===== src/rtl/fb_seq_pkg.sv =====
// Shared types and constants for the frame-buffer sequencer.
// States, handshake polarities and helper localparams.
package fb_seq_pkg;

  typedef enum logic [2:0] {
    S_RESET     = 3'd0,
    S_INIT      = 3'd1,
    S_INIT_WAIT = 3'd2,
    S_PREFILL   = 3'd3,
    S_STREAM    = 3'd4,
    S_ERROR     = 3'd5
  } state_e;

  localparam int   ST_W       = 3;
  localparam logic ASSERT_L   = 1'b0;
  localparam logic DEASSERT_L = 1'b1;
  localparam logic ASSERT_H   = 1'b1;
  localparam logic DEASSERT_H = 1'b0;

endpackage


===== src/rtl/fb_stream_seq_if.sv =====
// Bundle of init, cam FIFO, frame-buffer and ADV FIFO signals
// around the sequencer; master is the sequencer side.
interface fb_stream_seq_if #(
  parameter int NUM_FB = 3,
  parameter int IDX_W  = 2,
  parameter int DROP_W = 8
);
  logic              init_done;
  logic              init_start;
  logic              init_err;
  logic              cam_rdempty;
  logic              cam_rdreq;
  logic [NUM_FB-1:0] fb_full;
  logic [NUM_FB-1:0] fb_rd_done;
  logic [NUM_FB-1:0] fb_rd_valid;
  logic [NUM_FB-1:0] fb_wr_en_n;
  logic [NUM_FB-1:0] fb_rd_en_n;
  logic              adv_wrfull;
  logic              adv_wrreq;
  logic              adv_rdempty;
  logic              hdmi_de;
  logic              adv_rdreq;
  logic [IDX_W-1:0]  wr_sel;
  logic [IDX_W-1:0]  rd_sel;
  logic [DROP_W-1:0] drop_cnt;
  logic [2:0]        state_o;

  modport master (
    input  init_done, cam_rdempty, fb_full, fb_rd_done,
    input  fb_rd_valid, adv_wrfull, adv_rdempty, hdmi_de,
    output init_start, init_err, cam_rdreq, fb_wr_en_n,
    output fb_rd_en_n, adv_wrreq, adv_rdreq, wr_sel,
    output rd_sel, drop_cnt, state_o
  );

  modport slave (
    output init_done, cam_rdempty, fb_full, fb_rd_done,
    output fb_rd_valid, adv_wrfull, adv_rdempty, hdmi_de,
    input  init_start, init_err, cam_rdreq, fb_wr_en_n,
    input  fb_rd_en_n, adv_wrreq, adv_rdreq, wr_sel,
    input  rd_sel, drop_cnt, state_o
  );

endinterface


===== src/rtl/fb_idx_pick.sv =====
// Lowest buffer index that is neither of two excluded indices.
// Scans downward so the lowest legal index is the last written.
module fb_idx_pick #(
  parameter int NUM_FB = 3,
  parameter int IDX_W  = 2
) (
  input  logic [IDX_W-1:0] i_ex_a,
  input  logic [IDX_W-1:0] i_ex_b,
  output logic [IDX_W-1:0] o_idx
);

  always_comb begin
    o_idx = '0;
    for (int i = NUM_FB - 1; i >= 0; i--) begin
      if (IDX_W'(i) != i_ex_a && IDX_W'(i) != i_ex_b)
        o_idx = IDX_W'(i);
    end
  end

endmodule


===== src/rtl/fb_stream_seq.sv =====
// Frame-buffer sequencer: init handshake, prefill, streaming,
// and ping-pong / latest-frame-wins rotation over NUM_FB buffers.
module fb_stream_seq
  import fb_seq_pkg::*;
#(
  parameter int NUM_FB   = 3,
  parameter int IDX_W    = 2,
  parameter int INIT_TMO = 1000000,
  parameter int DROP_W   = 8
) (
  input logic           clk,
  input logic           reset,
  fb_stream_seq_if.master bus
);

  localparam int TMO_W = $clog2(INIT_TMO + 1);
  localparam logic [IDX_W-1:0] RD_RST = IDX_W'(NUM_FB - 1);

  state_e             r_state;
  state_e             w_nxt;
  logic [TMO_W-1:0]   r_tmo;
  logic               r_init_err;
  logic               r_rdy;
  logic [IDX_W-1:0]   r_wr_sel;
  logic [IDX_W-1:0]   r_rd_sel;
  logic [IDX_W-1:0]   r_latest;
  logic [IDX_W-1:0]   w_free;
  logic [DROP_W-1:0]  r_drop;
  logic               w_wr_act;
  logic               w_rd_act;
  logic               w_hit_full;
  logic               w_hit_done;
  logic               w_full;
  logic               w_done;
  logic               w_take;
  logic               w_cam_req;
  logic               w_valid;

  fb_idx_pick #(
    .NUM_FB (NUM_FB),
    .IDX_W  (IDX_W)
  ) u_pick (
    .i_ex_a (r_rd_sel),
    .i_ex_b (r_wr_sel),
    .o_idx  (w_free)
  );

  assign w_wr_act = (r_state == S_PREFILL) ||
                    (r_state == S_STREAM);
  assign w_rd_act = (r_state == S_STREAM);

  always_comb begin
    w_hit_full = 1'b0;
    w_hit_done = 1'b0;
    w_valid    = 1'b0;
    for (int i = 0; i < NUM_FB; i++) begin
      if (r_wr_sel == IDX_W'(i))
        w_hit_full = bus.fb_full[i];
      if (r_rd_sel == IDX_W'(i)) begin
        w_hit_done = bus.fb_rd_done[i];
        w_valid    = bus.fb_rd_valid[i];
      end
    end
  end

  assign w_full = w_wr_act & w_hit_full;
  assign w_done = w_wr_act & w_hit_done;
  // Reader may grab the frame completing this same cycle.
  assign w_take = w_done & (r_rdy | w_full);

  always_comb begin
    w_nxt = r_state;
    case (r_state)
      S_RESET:     w_nxt = S_INIT;
      S_INIT:      w_nxt = S_INIT_WAIT;
      S_INIT_WAIT: begin
        if (bus.init_done)
          w_nxt = S_PREFILL;
        else if (r_tmo == TMO_W'(INIT_TMO - 1))
          w_nxt = S_ERROR;
      end
      S_PREFILL: if (w_full) w_nxt = S_STREAM;
      S_STREAM:  w_nxt = S_STREAM;
      S_ERROR:   w_nxt = S_ERROR;
      default:   w_nxt = S_RESET;
    endcase
  end

  always_ff @(posedge clk) begin
    if (!reset) begin
      r_state    <= S_RESET;
      r_tmo      <= '0;
      r_init_err <= 1'b0;
      r_rdy      <= 1'b0;
      r_wr_sel   <= '0;
      r_rd_sel   <= RD_RST;
      r_latest   <= '0;
      r_drop     <= '0;
    end else begin
      r_state    <= w_nxt;
      r_tmo      <= (r_state == S_INIT_WAIT) ?
                    r_tmo + 1'b1 : '0;
      r_init_err <= r_init_err | (w_nxt == S_ERROR);
      if (NUM_FB == 2) begin
        if (w_full) begin
          r_wr_sel <= r_rd_sel;
          r_rd_sel <= r_wr_sel;
        end
      end else begin
        if (w_full) begin
          r_latest <= r_wr_sel;
          r_wr_sel <= w_free;
          if (r_rdy && !w_done && r_drop != '1)
            r_drop <= r_drop + 1'b1;
        end
        if (w_take) begin
          r_rd_sel <= w_full ? r_wr_sel : r_latest;
          r_rdy    <= 1'b0;
        end else if (w_full) begin
          r_rdy    <= 1'b1;
        end
      end
    end
  end

  always_comb begin
    bus.fb_wr_en_n = {NUM_FB{DEASSERT_L}};
    bus.fb_rd_en_n = {NUM_FB{DEASSERT_L}};
    w_cam_req      = w_wr_act & ~bus.cam_rdempty;
    for (int i = 0; i < NUM_FB; i++) begin
      if (w_wr_act && r_wr_sel == IDX_W'(i))
        bus.fb_wr_en_n[i] = ~w_cam_req;
      if (w_rd_act && r_rd_sel == IDX_W'(i))
        bus.fb_rd_en_n[i] = bus.adv_wrfull;
    end
  end

  assign bus.init_start = (r_state == S_INIT) ?
                          ASSERT_H : DEASSERT_H;
  assign bus.init_err   = r_init_err;
  assign bus.cam_rdreq  = w_cam_req;
  assign bus.adv_wrreq  = w_rd_act & w_valid &
                          ~bus.adv_wrfull;
  assign bus.adv_rdreq  = w_rd_act & bus.hdmi_de &
                          ~bus.adv_rdempty;
  assign bus.wr_sel     = r_wr_sel;
  assign bus.rd_sel     = r_rd_sel;
  assign bus.drop_cnt   = r_drop;
  assign bus.state_o    = r_state;

endmodule

===== src/flat_wrapper.sv =====
// flat-port wrapper written by rule: the top's interface ports become plain ports
module fb_stream_seq_flat import fb_seq_pkg::*;
#(
  parameter int NUM_FB   = 3,
  parameter int IDX_W    = 2,
  parameter int INIT_TMO = 1000000,
  parameter int DROP_W   = 8
)
  (clk, reset, bus_init_done, bus_cam_rdempty, bus_fb_full, bus_fb_rd_done, bus_fb_rd_valid, bus_adv_wrfull, bus_adv_rdempty, bus_hdmi_de, bus_init_start, bus_init_err, bus_cam_rdreq, bus_fb_wr_en_n, bus_fb_rd_en_n, bus_adv_wrreq, bus_adv_rdreq, bus_wr_sel, bus_rd_sel, bus_drop_cnt, bus_state_o);
  fb_stream_seq_if #(.NUM_FB(NUM_FB), .IDX_W(IDX_W), .DROP_W(DROP_W)) bus_i ();
  input logic clk;
  input logic reset;
  input wire logic [$bits(bus_i.init_done)-1:0] bus_init_done;
  input wire logic [$bits(bus_i.cam_rdempty)-1:0] bus_cam_rdempty;
  input wire logic [$bits(bus_i.fb_full)-1:0] bus_fb_full;
  input wire logic [$bits(bus_i.fb_rd_done)-1:0] bus_fb_rd_done;
  input wire logic [$bits(bus_i.fb_rd_valid)-1:0] bus_fb_rd_valid;
  input wire logic [$bits(bus_i.adv_wrfull)-1:0] bus_adv_wrfull;
  input wire logic [$bits(bus_i.adv_rdempty)-1:0] bus_adv_rdempty;
  input wire logic [$bits(bus_i.hdmi_de)-1:0] bus_hdmi_de;
  output wire logic [$bits(bus_i.init_start)-1:0] bus_init_start;
  output wire logic [$bits(bus_i.init_err)-1:0] bus_init_err;
  output wire logic [$bits(bus_i.cam_rdreq)-1:0] bus_cam_rdreq;
  output wire logic [$bits(bus_i.fb_wr_en_n)-1:0] bus_fb_wr_en_n;
  output wire logic [$bits(bus_i.fb_rd_en_n)-1:0] bus_fb_rd_en_n;
  output wire logic [$bits(bus_i.adv_wrreq)-1:0] bus_adv_wrreq;
  output wire logic [$bits(bus_i.adv_rdreq)-1:0] bus_adv_rdreq;
  output wire logic [$bits(bus_i.wr_sel)-1:0] bus_wr_sel;
  output wire logic [$bits(bus_i.rd_sel)-1:0] bus_rd_sel;
  output wire logic [$bits(bus_i.drop_cnt)-1:0] bus_drop_cnt;
  output wire logic [$bits(bus_i.state_o)-1:0] bus_state_o;
  assign bus_i.init_done = bus_init_done;
  assign bus_i.cam_rdempty = bus_cam_rdempty;
  assign bus_i.fb_full = bus_fb_full;
  assign bus_i.fb_rd_done = bus_fb_rd_done;
  assign bus_i.fb_rd_valid = bus_fb_rd_valid;
  assign bus_i.adv_wrfull = bus_adv_wrfull;
  assign bus_i.adv_rdempty = bus_adv_rdempty;
  assign bus_i.hdmi_de = bus_hdmi_de;
  assign bus_init_start = bus_i.init_start;
  assign bus_init_err = bus_i.init_err;
  assign bus_cam_rdreq = bus_i.cam_rdreq;
  assign bus_fb_wr_en_n = bus_i.fb_wr_en_n;
  assign bus_fb_rd_en_n = bus_i.fb_rd_en_n;
  assign bus_adv_wrreq = bus_i.adv_wrreq;
  assign bus_adv_rdreq = bus_i.adv_rdreq;
  assign bus_wr_sel = bus_i.wr_sel;
  assign bus_rd_sel = bus_i.rd_sel;
  assign bus_drop_cnt = bus_i.drop_cnt;
  assign bus_state_o = bus_i.state_o;
  fb_stream_seq #(.NUM_FB(NUM_FB), .IDX_W(IDX_W), .INIT_TMO(INIT_TMO), .DROP_W(DROP_W)) u_core (.clk(clk), .reset(reset), .bus(bus_i));
endmodule

===== config.mk =====
export PLATFORM = ihp-sg13g2
export DESIGN_NAME = fb_stream_seq_flat
export DESIGN_NICKNAME = d
export VERILOG_FILES = /design/src/rtl/fb_seq_pkg.sv /design/src/rtl/fb_stream_seq_if.sv /design/src/rtl/fb_idx_pick.sv /design/src/rtl/fb_stream_seq.sv /design/src/flat_wrapper.sv
export SDC_FILE = /design/constraint.sdc
export NUM_CORES = 1
export LEC_CHECK = 0
export ABC_AREA = 1
export BUFFER_PORTS_ARGS = -buffer_cell sg13g2_buf_2
export CORE_MARGIN = 20
export CORE_UTILIZATION = 33
export DETAILED_ROUTE_END_ITERATION = 10
export GPL_ROUTABILITY_DRIVEN = 0
export SETUP_SLACK_MARGIN = 0.1
export SLEW_MARGIN = 20
export SYNTH_ARGS = -nofsm -noshare
export SYNTH_HDL_FRONTEND = slang
export SYNTH_HIERARCHICAL = 1
export SYNTH_SLANG_ARGS = --single-unit
export TNS_END_PERCENT = 100

===== constraint.sdc =====
create_clock -name clk -period 2.1 [get_ports clk]
set_input_delay 0.42 -clock clk [delete_from_list [all_inputs] [get_ports clk]]
set_output_delay 0.42 -clock clk [all_outputs]
set_load 0.02 [all_outputs]

==> results.sh, run 1 <==
export IMPL_status="finished, final reports clean"
export IMPL_start_util_pct=34.4
export IMPL_drtPass1Iterations=4
export IMPL_grt_util_metal2_pct=10.5
export IMPL_via_per_inst=5.14
export IMPL_grt_first_pass_wirelength_um=10300
export IMPL_clock_latency_ns=0.22
export IMPL_gr_usage_all_layers_pct=4.25
export IMPL_nNetsFinal=364
export IMPL_die_x_um=146
export IMPL_hp_class="register to register"
export IMPL_taps=0
export IMPL_cap_violations=0
export IMPL_start_kind="register"
export IMPL_finalCritPeriodShare_pct=85.4
export IMPL_ys_ff_latch=39
export IMPL_wl_metal4_um=139
export IMPL_setup_tns_ns=0
export IMPL_worst_slew_margin_rel_pct=89.9
export IMPL_overflow=0
export IMPL_synth_cell_type_count=28
export IMPL_hold_viol=0
export IMPL_drive_gt1_share_pct=19.9
export IMPL_wl_per_cell_um=18.4
export IMPL_synth_mux_area_share_pct=0
export IMPL_grt_max_degree=9
export IMPL_io_pins=42
export IMPL_r2r_cells=12
export IMPL_avgSynthCellArea_um2=14.6
export IMPL_crit_fanout=4
export IMPL_leakage_uw=0.399
export IMPL_yosys_area_share_simple_pct=34.2
export IMPL_rsz0062_at_grt="no"
export IMPL_area_growth_pct=22.4
export IMPL_synth_compound_area_share_pct=6.40
export IMPL_endpoint_kind="register"
export IMPL_clk_pin_slew_ns=0.04
export IMPL_synth_xor_area_share_pct=0.394
export IMPL_cts_sinks=39
export IMPL_switching_share_pct=17.3
export IMPL_pwr_share_clk_pct=21.9
export IMPL_busiest_layer="Metal2"
export IMPL_first_iter_violations=94
export IMPL_wl_metal3_um=2840
export IMPL_syn_area_mm2=0.00369
export IMPL_crit_type="register to register"
export IMPL_metal2_length_um=3410
export IMPL_row_count=27
export IMPL_drv_fanout=0
export IMPL_ir_drop_mv=1.88
export IMPL_required_ns=2.20
export IMPL_worst_slew_pin_slew_ns=0.253
export IMPL_synthCells=253
export IMPL_cts_max_level=3
export IMPL_diodes=0
export IMPL_grt_antenna_before_repair=0
export IMPL_cts_buffer_depth=2
export IMPL_cellPowerDensity_mw_per_mm2=328
export IMPL_critPathArrivalTime_ns=1.89
export IMPL_seq_area_frac_synth_pct=51.8
export IMPL_die_y_um=146
export IMPL_yosysWarningCount=5
export IMPL_post_route_min_period_ns=1.79
export IMPL_drc_errors=0
export IMPL_num_fill_cells=690
export IMPL_p_seq_share_pct=70.1
export IMPL_setup_viol=0
export IMPL_cts_buffers=9
export IMPL_p_comb_share_pct=8.0
export IMPL_routed_wl_um=6390
export IMPL_max_freq_mhz=557
export IMPL_final_setup_skew_ns=0.00270
export IMPL_gr_usage_metal4_pct=0
export IMPL_grt_util_metal3_pct=6.91
export IMPL_dp_hpwl_um=5160
export IMPL_p_int_uw=1220
export IMPL_root_buffer="buf_4"
export IMPL_power_switching_uw=255
export IMPL_cts_tree="done"
export IMPL_power_total_uw=1480
export IMPL_fin_util_pct=42.1
export IMPL_synth_comb_area_leader="simple AND/OR/NAND/NOR gates"
export IMPL_core_area_mm2=0.0107
export IMPL_ant_nets=0
export IMPL_report_final_slew_viol_count=0
export IMPL_numPortBuffers=41
export IMPL_hold_depth=1
export IMPL_grt_pass1_vias=1813
export IMPL_vias=1785
export IMPL_die_area_mm2=0.0212
## registers in the layout (all words and copies together), names as in the netlist
name                 count
u_core/bus.drop_cnt      8
u_core/r_rdy             1
u_core/r_latest          2
u_core/bus.wr_sel        2
u_core/bus.init_err      1
u_core/bus.rd_sel        2
u_core/bus.state_o       3
u_core/r_tmo            20
## stage by stage
step	setup WS (ns)	instance area (um^2)	cells	hold slack (ns)
2_1_floorplan	0.488	3960	291	0.258
3_3_place_gp	0.364	4350	334	0.268
3_5_place_dp	0.273	4350	334	0.276
4_1_cts	0.249	4490	344	0.288
5_1_grt	0.106	4510	347	0.302
6_report	0.306	4510	347	0.281
## worst max-delay path, cell delays in order (launching register included)
cell	delay (ns)
dfrbpq_1	0.24
inv_8	0.04
nor3_2	0.15
nand4_1	0.16
buf_4	0.12
nor3_2	0.12
nand3_1	0.16
nor3_2	0.15
nand3_1	0.19
buf_1	0.12
nor3_2	0.09
nand2b_1	0.07
a21oi_1	0.07
## final timing paths
path / slack (ns) / end / startpoint
worst max-delay path: 0.31 / u_core/r_tmo[17] / u_core/r_tmo[2]
worst min-delay path: 0.28 / u_core/r_tmo[0] / u_core/r_tmo[0]
worst max register to register: 0.31 / u_core/r_tmo[17] / u_core/r_tmo[2]
worst min register to register: 0.28 / u_core/r_tmo[0] / u_core/r_tmo[0]
## routing by layer
| metal | part of all wire (%) | vias up |
|---|---|---|
| Metal1 | - | 998 |
| Metal2 | 53 | 758 |
| Metal3 | 44 | 29 |
| Metal4 | 2.2 | 0 |
| Metal5 | 0 | - |
## area by class of cell
cell class | instances | area (um^2) | share of cell area, %
clock buffers | 9 | 131 | 2.89
tie cells | 39 | 283 | 6.27
clock inverters | 1 | 5.44 | 0.121
multi-input cells | 169 | 1510 | 33.4
flip-flops and latches | 39 | 1910 | 42.3
repair buffers | 48 | 430 | 9.53
inverters | 42 | 245 | 5.43
## layout by cell type, fill, tap and decap left out, drive strengths merged
cell / instances
a21oi: 16
a221oi: 1
a22oi: 2
and2: 2
and3: 2
buf: 57
dfrbpq: 39
inv: 43
nand2: 27
nand2b: 5
nand3: 14
nand3b: 1
nand4: 3
nor2: 48
nor2b: 6
nor3: 33
nor4: 1
o21ai: 6
or4: 1
tiehi: 39
xor2: 1
## power groups by stage
stage / Clock, uW / Sequential [uW] / Combinational, uW
floorplan: 0 / 1050 / 66.0
global placement: 0 / 1050 / 116
detailed placement: 0 / 1050 / 117
CTS: 341 / 1040 / 118
global route: 367 / 1040 / 133
finish: 324 / 1040 / 118
## synthesized netlist by cell type
cell type | number | area (um^2)
nand3b_1 | 1 | 12.7
nand2b_1 | 4 | 36.3
nor3_1 | 28 | 254
nand3_1 | 14 | 127
nor2_2 | 2 | 21.8
inv_2 | 2 | 14.5
inv_8 | 1 | 18.1
nor2b_2 | 2 | 25.4
a21oi_1 | 16 | 145
tiehi | 1 | 7.26
and3_1 | 2 | 25.4
nor4_1 | 1 | 10.9
nand2_2 | 5 | 54.4
nand2_1 | 22 | 160
or4_1 | 1 | 14.5
nand2b_2 | 1 | 14.5
nand4_1 | 3 | 32.7
buf_1 | 2 | 14.5
o21ai_1 | 6 | 54.4
nor2_1 | 46 | 334
inv_1 | 39 | 212
nor3_2 | 5 | 81.6
and2_1 | 2 | 18.1
dfrbpq_1 | 39 | 1910
xor2_1 | 1 | 14.5
a221oi_1 | 1 | 14.5
nor2b_1 | 4 | 36.3
a22oi_1 | 2 | 21.7
## cells by family after synthesis
| family | Yosys count |
|---|---|
| buf+inv | 44 |
| compound gates | 25 |
| xor+xnor | 1 |
| flops | 39 |
| simple gates | 143 |
| other cells | 1 |
## what timing repair did
action / in CTS / in global routing
endpoints found under the setup margin: 0 / 3
gates resized for setup: 0 / 0
hold buffers: 0 / 0
setup buffers: 0 / 3
Power figures use the tool's default switching activity.
==> run 2: changes to the inputs <==
- PLACE_DENSITY: not set -> 0.51
==> run 2 against run 1 <==
Combinational power about the same. Largest power group unchanged. First-iteration DRC count down 15%. Critical path depth stayed put. Cell area grew 0.24%. Clock skew is 0.0011 ns higher. Largest cell class unchanged. Via count down 2.3%. Count of clock-buffer cells in the layout is the same.
==> results.sh, run 2 (synthesis gave the netlist of run 1 again) <==
export IMPL_path_buf_inv=3
export IMPL_grt_pass1_vias=1873
export IMPL_cts_buffer_depth=2
export IMPL_post_route_min_period_ns=1.75
export IMPL_r2r_slack_ns=0.35
export IMPL_nNetsFinal=366
export IMPL_top_register="u_core/r_tmo"
export IMPL_dp_hpwl_um=5240
export IMPL_min_delay_start="u_core/r_tmo[0]"
export IMPL_multi_input_area_mm2=0.00151
export IMPL_hold_buffers=0
export IMPL_first_iter_violations=80
export IMPL_path_cells="inv_8 > nor3_2 > nand4_1 > buf_2 > nor3_2 > nand3_1 > nor3_2 > nand3_1 > buf_2 > nor3_2 > nand2b_1 > a21oi_1"
export IMPL_ctsResizeCount=0
export IMPL_report_final_slew_viol_count=0
export IMPL_largest_reg_flops=20
export IMPL_drc_errors=0
export IMPL_status="finished, final reports clean"
export IMPL_root_buffer="buf_4"
export IMPL_required_ns=2.21
export IMPL_p_comb_share_pct=8.0
export IMPL_core_area_mm2=0.0107
export IMPL_crit_top_cell="nor3_2"
export IMPL_crit_fanout=4
export IMPL_drtPass1Iterations=4
export IMPL_wl_per_cell_um=18.6
export IMPL_hp_class="register to register"
export IMPL_critPathArrivalTime_ns=1.86
export IMPL_grt_antenna_before_repair=0
export IMPL_vias=1744
export IMPL_start_kind="register"
export IMPL_cts_sinks=39
export IMPL_gr_usage_all_layers_pct=4.44
export IMPL_hold_viol=0
export IMPL_leakage_uw=0.400
export IMPL_final_common_cell="nor2_1"
export IMPL_cts_tree="done"
export IMPL_grt_max_degree=9
export IMPL_switching_share_pct=17.1
export IMPL_row_count=27
export IMPL_die_area_mm2=0.0212
export IMPL_worst_slew_pin_slew_ns=0.222
export IMPL_endpoint_kind="register"
export IMPL_cellPowerDensity_mw_per_mm2=326
export IMPL_drv_fanout=0
export IMPL_max_stage_delay_ns=0.24
export IMPL_worstSetupStartpoint="u_core/r_tmo[2]"
export IMPL_critPathSlowestCell="dfrbpq_1"
export IMPL_postCtsSetupRepairBufs=0
export IMPL_grt_first_pass_wirelength_um=10600
export IMPL_drive_gt1_share_pct=20.1
export IMPL_metal2_length_um=3380
export IMPL_via_per_inst=5.00
export IMPL_setup_tns_ns=0
export IMPL_wl_metal3_um=3110
export IMPL_r2r_start="u_core/r_tmo[2]"
export IMPL_taps=0
export IMPL_numPortBuffers=41
export IMPL_p_int_uw=1220
export IMPL_ant_nets=0
export IMPL_cap_violations=0
export IMPL_num_fill_cells=688
export IMPL_max_freq_mhz=571
export IMPL_power_total_uw=1480
export IMPL_diodes=0
export IMPL_final_cell_mix="nor2_1, buf_2, inv_1, dfrbpq_1, tiehi"
export IMPL_die_y_um=146
export IMPL_p_seq_share_pct=70.2
export IMPL_die_x_um=146
export IMPL_finalCritPeriodShare_pct=83.3
export IMPL_routed_wl_um=6500
export IMPL_cts_max_level=3
export IMPL_rsz0062_at_grt="no"
export IMPL_seq_area_mm2=0.00191
export IMPL_power_switching_uw=253
export IMPL_clock_latency_ns=0.23
export IMPL_overflow=0
export IMPL_pwr_share_clk_pct=21.8
export IMPL_worst_slew_margin_rel_pct=91.1
export IMPL_wl_metal4_um=15
export IMPL_clk_pin_slew_ns=0.04
export IMPL_cts_buffers=9
export IMPL_start_util_pct=34.4
export IMPL_setup_viol=0
export IMPL_final_setup_skew_ns=0.00379
export IMPL_path_delay_family="simple AND/OR/NAND/NOR gates"
export IMPL_io_pins=42
export IMPL_crit_type="register to register"
export IMPL_ir_drop_mv=2.71
export IMPL_area_growth_pct=22.7
[run 2: cell types whose count changed in the layout (fill, tap and decap cells not counted)]
cell,change
buf_2,+2
buf_1,+1
buf_4,-1
[run 2: cell type report]
class,count,share of cell area (%)
sequential,39,42.2
timing repair buffer,50,9.74
clock buffer,9,2.89
clock inverter,1,0.120
inverter,42,5.41
tie,39,6.26
multi-input combinational,169,33.4
[run 2: per-layer routing]
layer   part of all wire [%]  GRT usage [%]  vias up
Metal2                    52           10.5      732
Metal4                  0.23              0        0
Metal1                     -              -     1008
Metal3                    48           7.58        4
Metal5                     0              0        -
[run 2: worst reg2reg max path, stage by stage, from the launching register on]
cell	delay, ns
dfrbpq_1	0.24
inv_8	0.04
nor3_2	0.14
nand4_1	0.13
buf_2	0.11
nor3_2	0.12
nand3_1	0.16
nor3_2	0.16
nand3_1	0.16
buf_2	0.12
nor3_2	0.10
nand2b_1	0.08
a21oi_1	0.07
[run 2: final timing paths]
kind                      end  depth (start not counted)
max          u_core/r_tmo[17]                         12
max reg2reg  u_core/r_tmo[17]                         12
min           u_core/r_tmo[0]                          1
min reg2reg   u_core/r_tmo[0]                          1
[run 2: power groups by stage]
stage / sequential (uW) / clock, uW / combinational, uW
2_1_floorplan: 1050 / 0 / 66.0
4_1_cts: 1040 / 339 / 118
5_1_grt: 1040 / 370 / 133
3_5_place_dp: 1050 / 0 / 118
3_3_place_gp: 1050 / 0 / 118
6_report: 1040 / 322 / 118
[run 2: stage by stage]
stage | util [%] | instance area (um^2) | setup WS (ns) | cells | hold slack, ns
after floorplan | - | 3960 | 0.488 | 291 | 0.258
after global placement | 40.6 | 4360 | 0.339 | 335 | 0.269
after detailed placement | 40.6 | 4360 | 0.265 | 335 | 0.287
after CTS | 41.9 | 4490 | 0.251 | 345 | 0.300
after global routing | 42.2 | 4530 | 0.161 | 349 | 0.314
final | 42.2 | 4530 | 0.350 | 349 | 0.292
==> run 3: changes to the inputs <==
- PLACE_DENSITY: 0.51 -> 0.53
- clock period: 2.1 -> 1.6 ns (I/O delays scaled with it)
==> run 3 against run 2 <==
Critical path depth fell by 1. Count of clock-buffer cells in the layout up 6. Combinational power grew 38%. Die area stayed put. Clock power up 52%. Core utilization grew 1.7 points. Fmax is 19% higher. Via count rose by 4.1%. First-iteration DRC count down 7.5%. Power grew 36%. Worst setup slack worse by 0.22 ns. Highest routed layer unchanged.
==> results.sh, run 3 (synthesis gave the netlist of run 1 again) <==
export IMPL_status="finished, final reports clean"
export IMPL_design_area_mm2=0.00470
export IMPL_ant_nets=0
export IMPL_die_x_um=146
export IMPL_final_setup_skew_ns=0.00852
export IMPL_start_util_pct=34.4
export IMPL_finalCritPeriodShare_pct=91.9
export IMPL_cts_tree="done"
export IMPL_row_count=27
export IMPL_timing_final_ws_setup_ns=0.129
export IMPL_die_y_um=146
export IMPL_dp_slack_ns=0.141
export IMPL_hp_class="input pin to register"
export IMPL_taps=0
export IMPL_grt_pass1_vias=1884
export IMPL_cts_buffer_depth=2
export IMPL_routed_wl_um=6690
export IMPL_worst_slew_pin_slew_ns=0.211
export IMPL_area_growth_pct=27.6
export IMPL_final_cells=369
export IMPL_largest_reg_flops=20
export IMPL_overflow=0
export IMPL_drc_errors=0
export IMPL_power_total_uw=2010
export IMPL_place_area_mm2=0.00445
export IMPL_leakage_uw=0.387
export IMPL_grt_max_degree=9
export IMPL_worst_slew_margin_rel_pct=91.6
export IMPL_grt_antenna_before_repair=0
export IMPL_setup_tns_ns=0
export IMPL_drive_gt1_share_pct=22.0
export IMPL_hold_buffers=0
export IMPL_via_per_inst=4.92
export IMPL_diodes=0
export IMPL_clock_latency_ns=0.23
export IMPL_top_register="u_core/r_tmo"
export IMPL_drtPass1Iterations=4
export IMPL_drv_fanout=0
export IMPL_cts_sinks=39
export IMPL_report_final_slew_viol_count=0
export IMPL_post_route_min_period_ns=1.47
export IMPL_vias=1815
export IMPL_grt_first_pass_wirelength_um=10500
export IMPL_crit_fanout=3
export IMPL_core_area_mm2=0.0107
export IMPL_required_ns=1.72
export IMPL_dp_hpwl_um=5250
export IMPL_max_freq_mhz=680
export IMPL_setup_viol=0
export IMPL_critPathArrivalTime_ns=1.59
export IMPL_cts_buffers=9
export IMPL_place_inst=347
export IMPL_start_kind="register"
export IMPL_rsz0062_at_grt="yes"
export IMPL_root_buffer="buf_4"
export IMPL_io_pins=42
export IMPL_die_area_mm2=0.0212
export IMPL_cap_violations=0
export IMPL_final_cell_mix="nor2_1, buf_2, tiehi, inv_1, dfrbpq_1"
export IMPL_wl_per_cell_um=18.1
export IMPL_numPortBuffers=41
export IMPL_ir_drop_mv=2.24
export IMPL_hold_viol=0
export IMPL_crit_type="register to register"
export IMPL_cts_max_level=3
export IMPL_nNetsFinal=380
export IMPL_clk_pin_slew_ns=0.05
export IMPL_first_iter_violations=74
export IMPL_final_common_cell="nor2_1"
export IMPL_gr_usage_all_layers_pct=4.44
export IMPL_endpoint_kind="register"
export IMPL_cellPowerDensity_mw_per_mm2=428
## run 3: what timing repair did
item,CTS,global route
setup buffers,0,6
endpoints found under the setup margin,0,16
resized for setup,0,11
## run 3: where the power goes
group | internal, uW | total [uW] | switching [uW]
sequential | 1340 | 1360 | 17.1
clock | 250 | 488 | 238
combinational | 59.7 | 163 | 103
total | 1650 | 2010 | 358
## run 3: worst max-delay path: stages, from the launching register on
cell	delay, ns
dfrbpq_2	0.22
inv_8	0.03
nor3_2	0.10
nand4_1	0.15
nor3_2	0.11
nand3_1	0.12
nor3_2	0.11
nand3_1	0.17
nor3_2	0.15
nand2_2	0.08
nand2b_2	0.03
nor2b_2	0.09
## run 3: layer usage
| metal | GRT usage, % | wire (um) |
|---|---|---|
| Metal5 | 0 | 0 |
| Metal4 | 0 | 15 |
| Metal2 | 10.6 | 3450 |
| Metal3 | 7.50 | 3230 |
## run 3: area by class of cell
cell class	instances	area, um^2
Fill cell	697	6030
Tie cell	39	283
Clock buffer	15	174
Sequential cell	39	1920
Timing Repair Buffer	64	541
Multi-Input combinational cell	169	1530
Clock inverter	1	5.44
Inverter	42	250
## run 3: worst paths after layout
kind,startpoint,to,slack [ns],cells past startpoint
max,u_core/r_tmo[2],u_core/r_tmo[19],0.13,11
min,reset,u_core/bus.drop_cnt[6],0.28,3
max reg2reg,u_core/r_tmo[2],u_core/r_tmo[19],0.13,11
min reg2reg,u_core/bus.init_err,u_core/bus.init_err,0.29,2
## run 3: per-stage QoR
step / utilization, % / hold WS (ns)
after floorplan: - / 0.247
after global placement: 41.5 / 0.256
after detailed placement: 41.5 / 0.262
after CTS: 43.1 / 0.273
after global routing: 43.8 / 0.280
final: 43.8 / 0.284
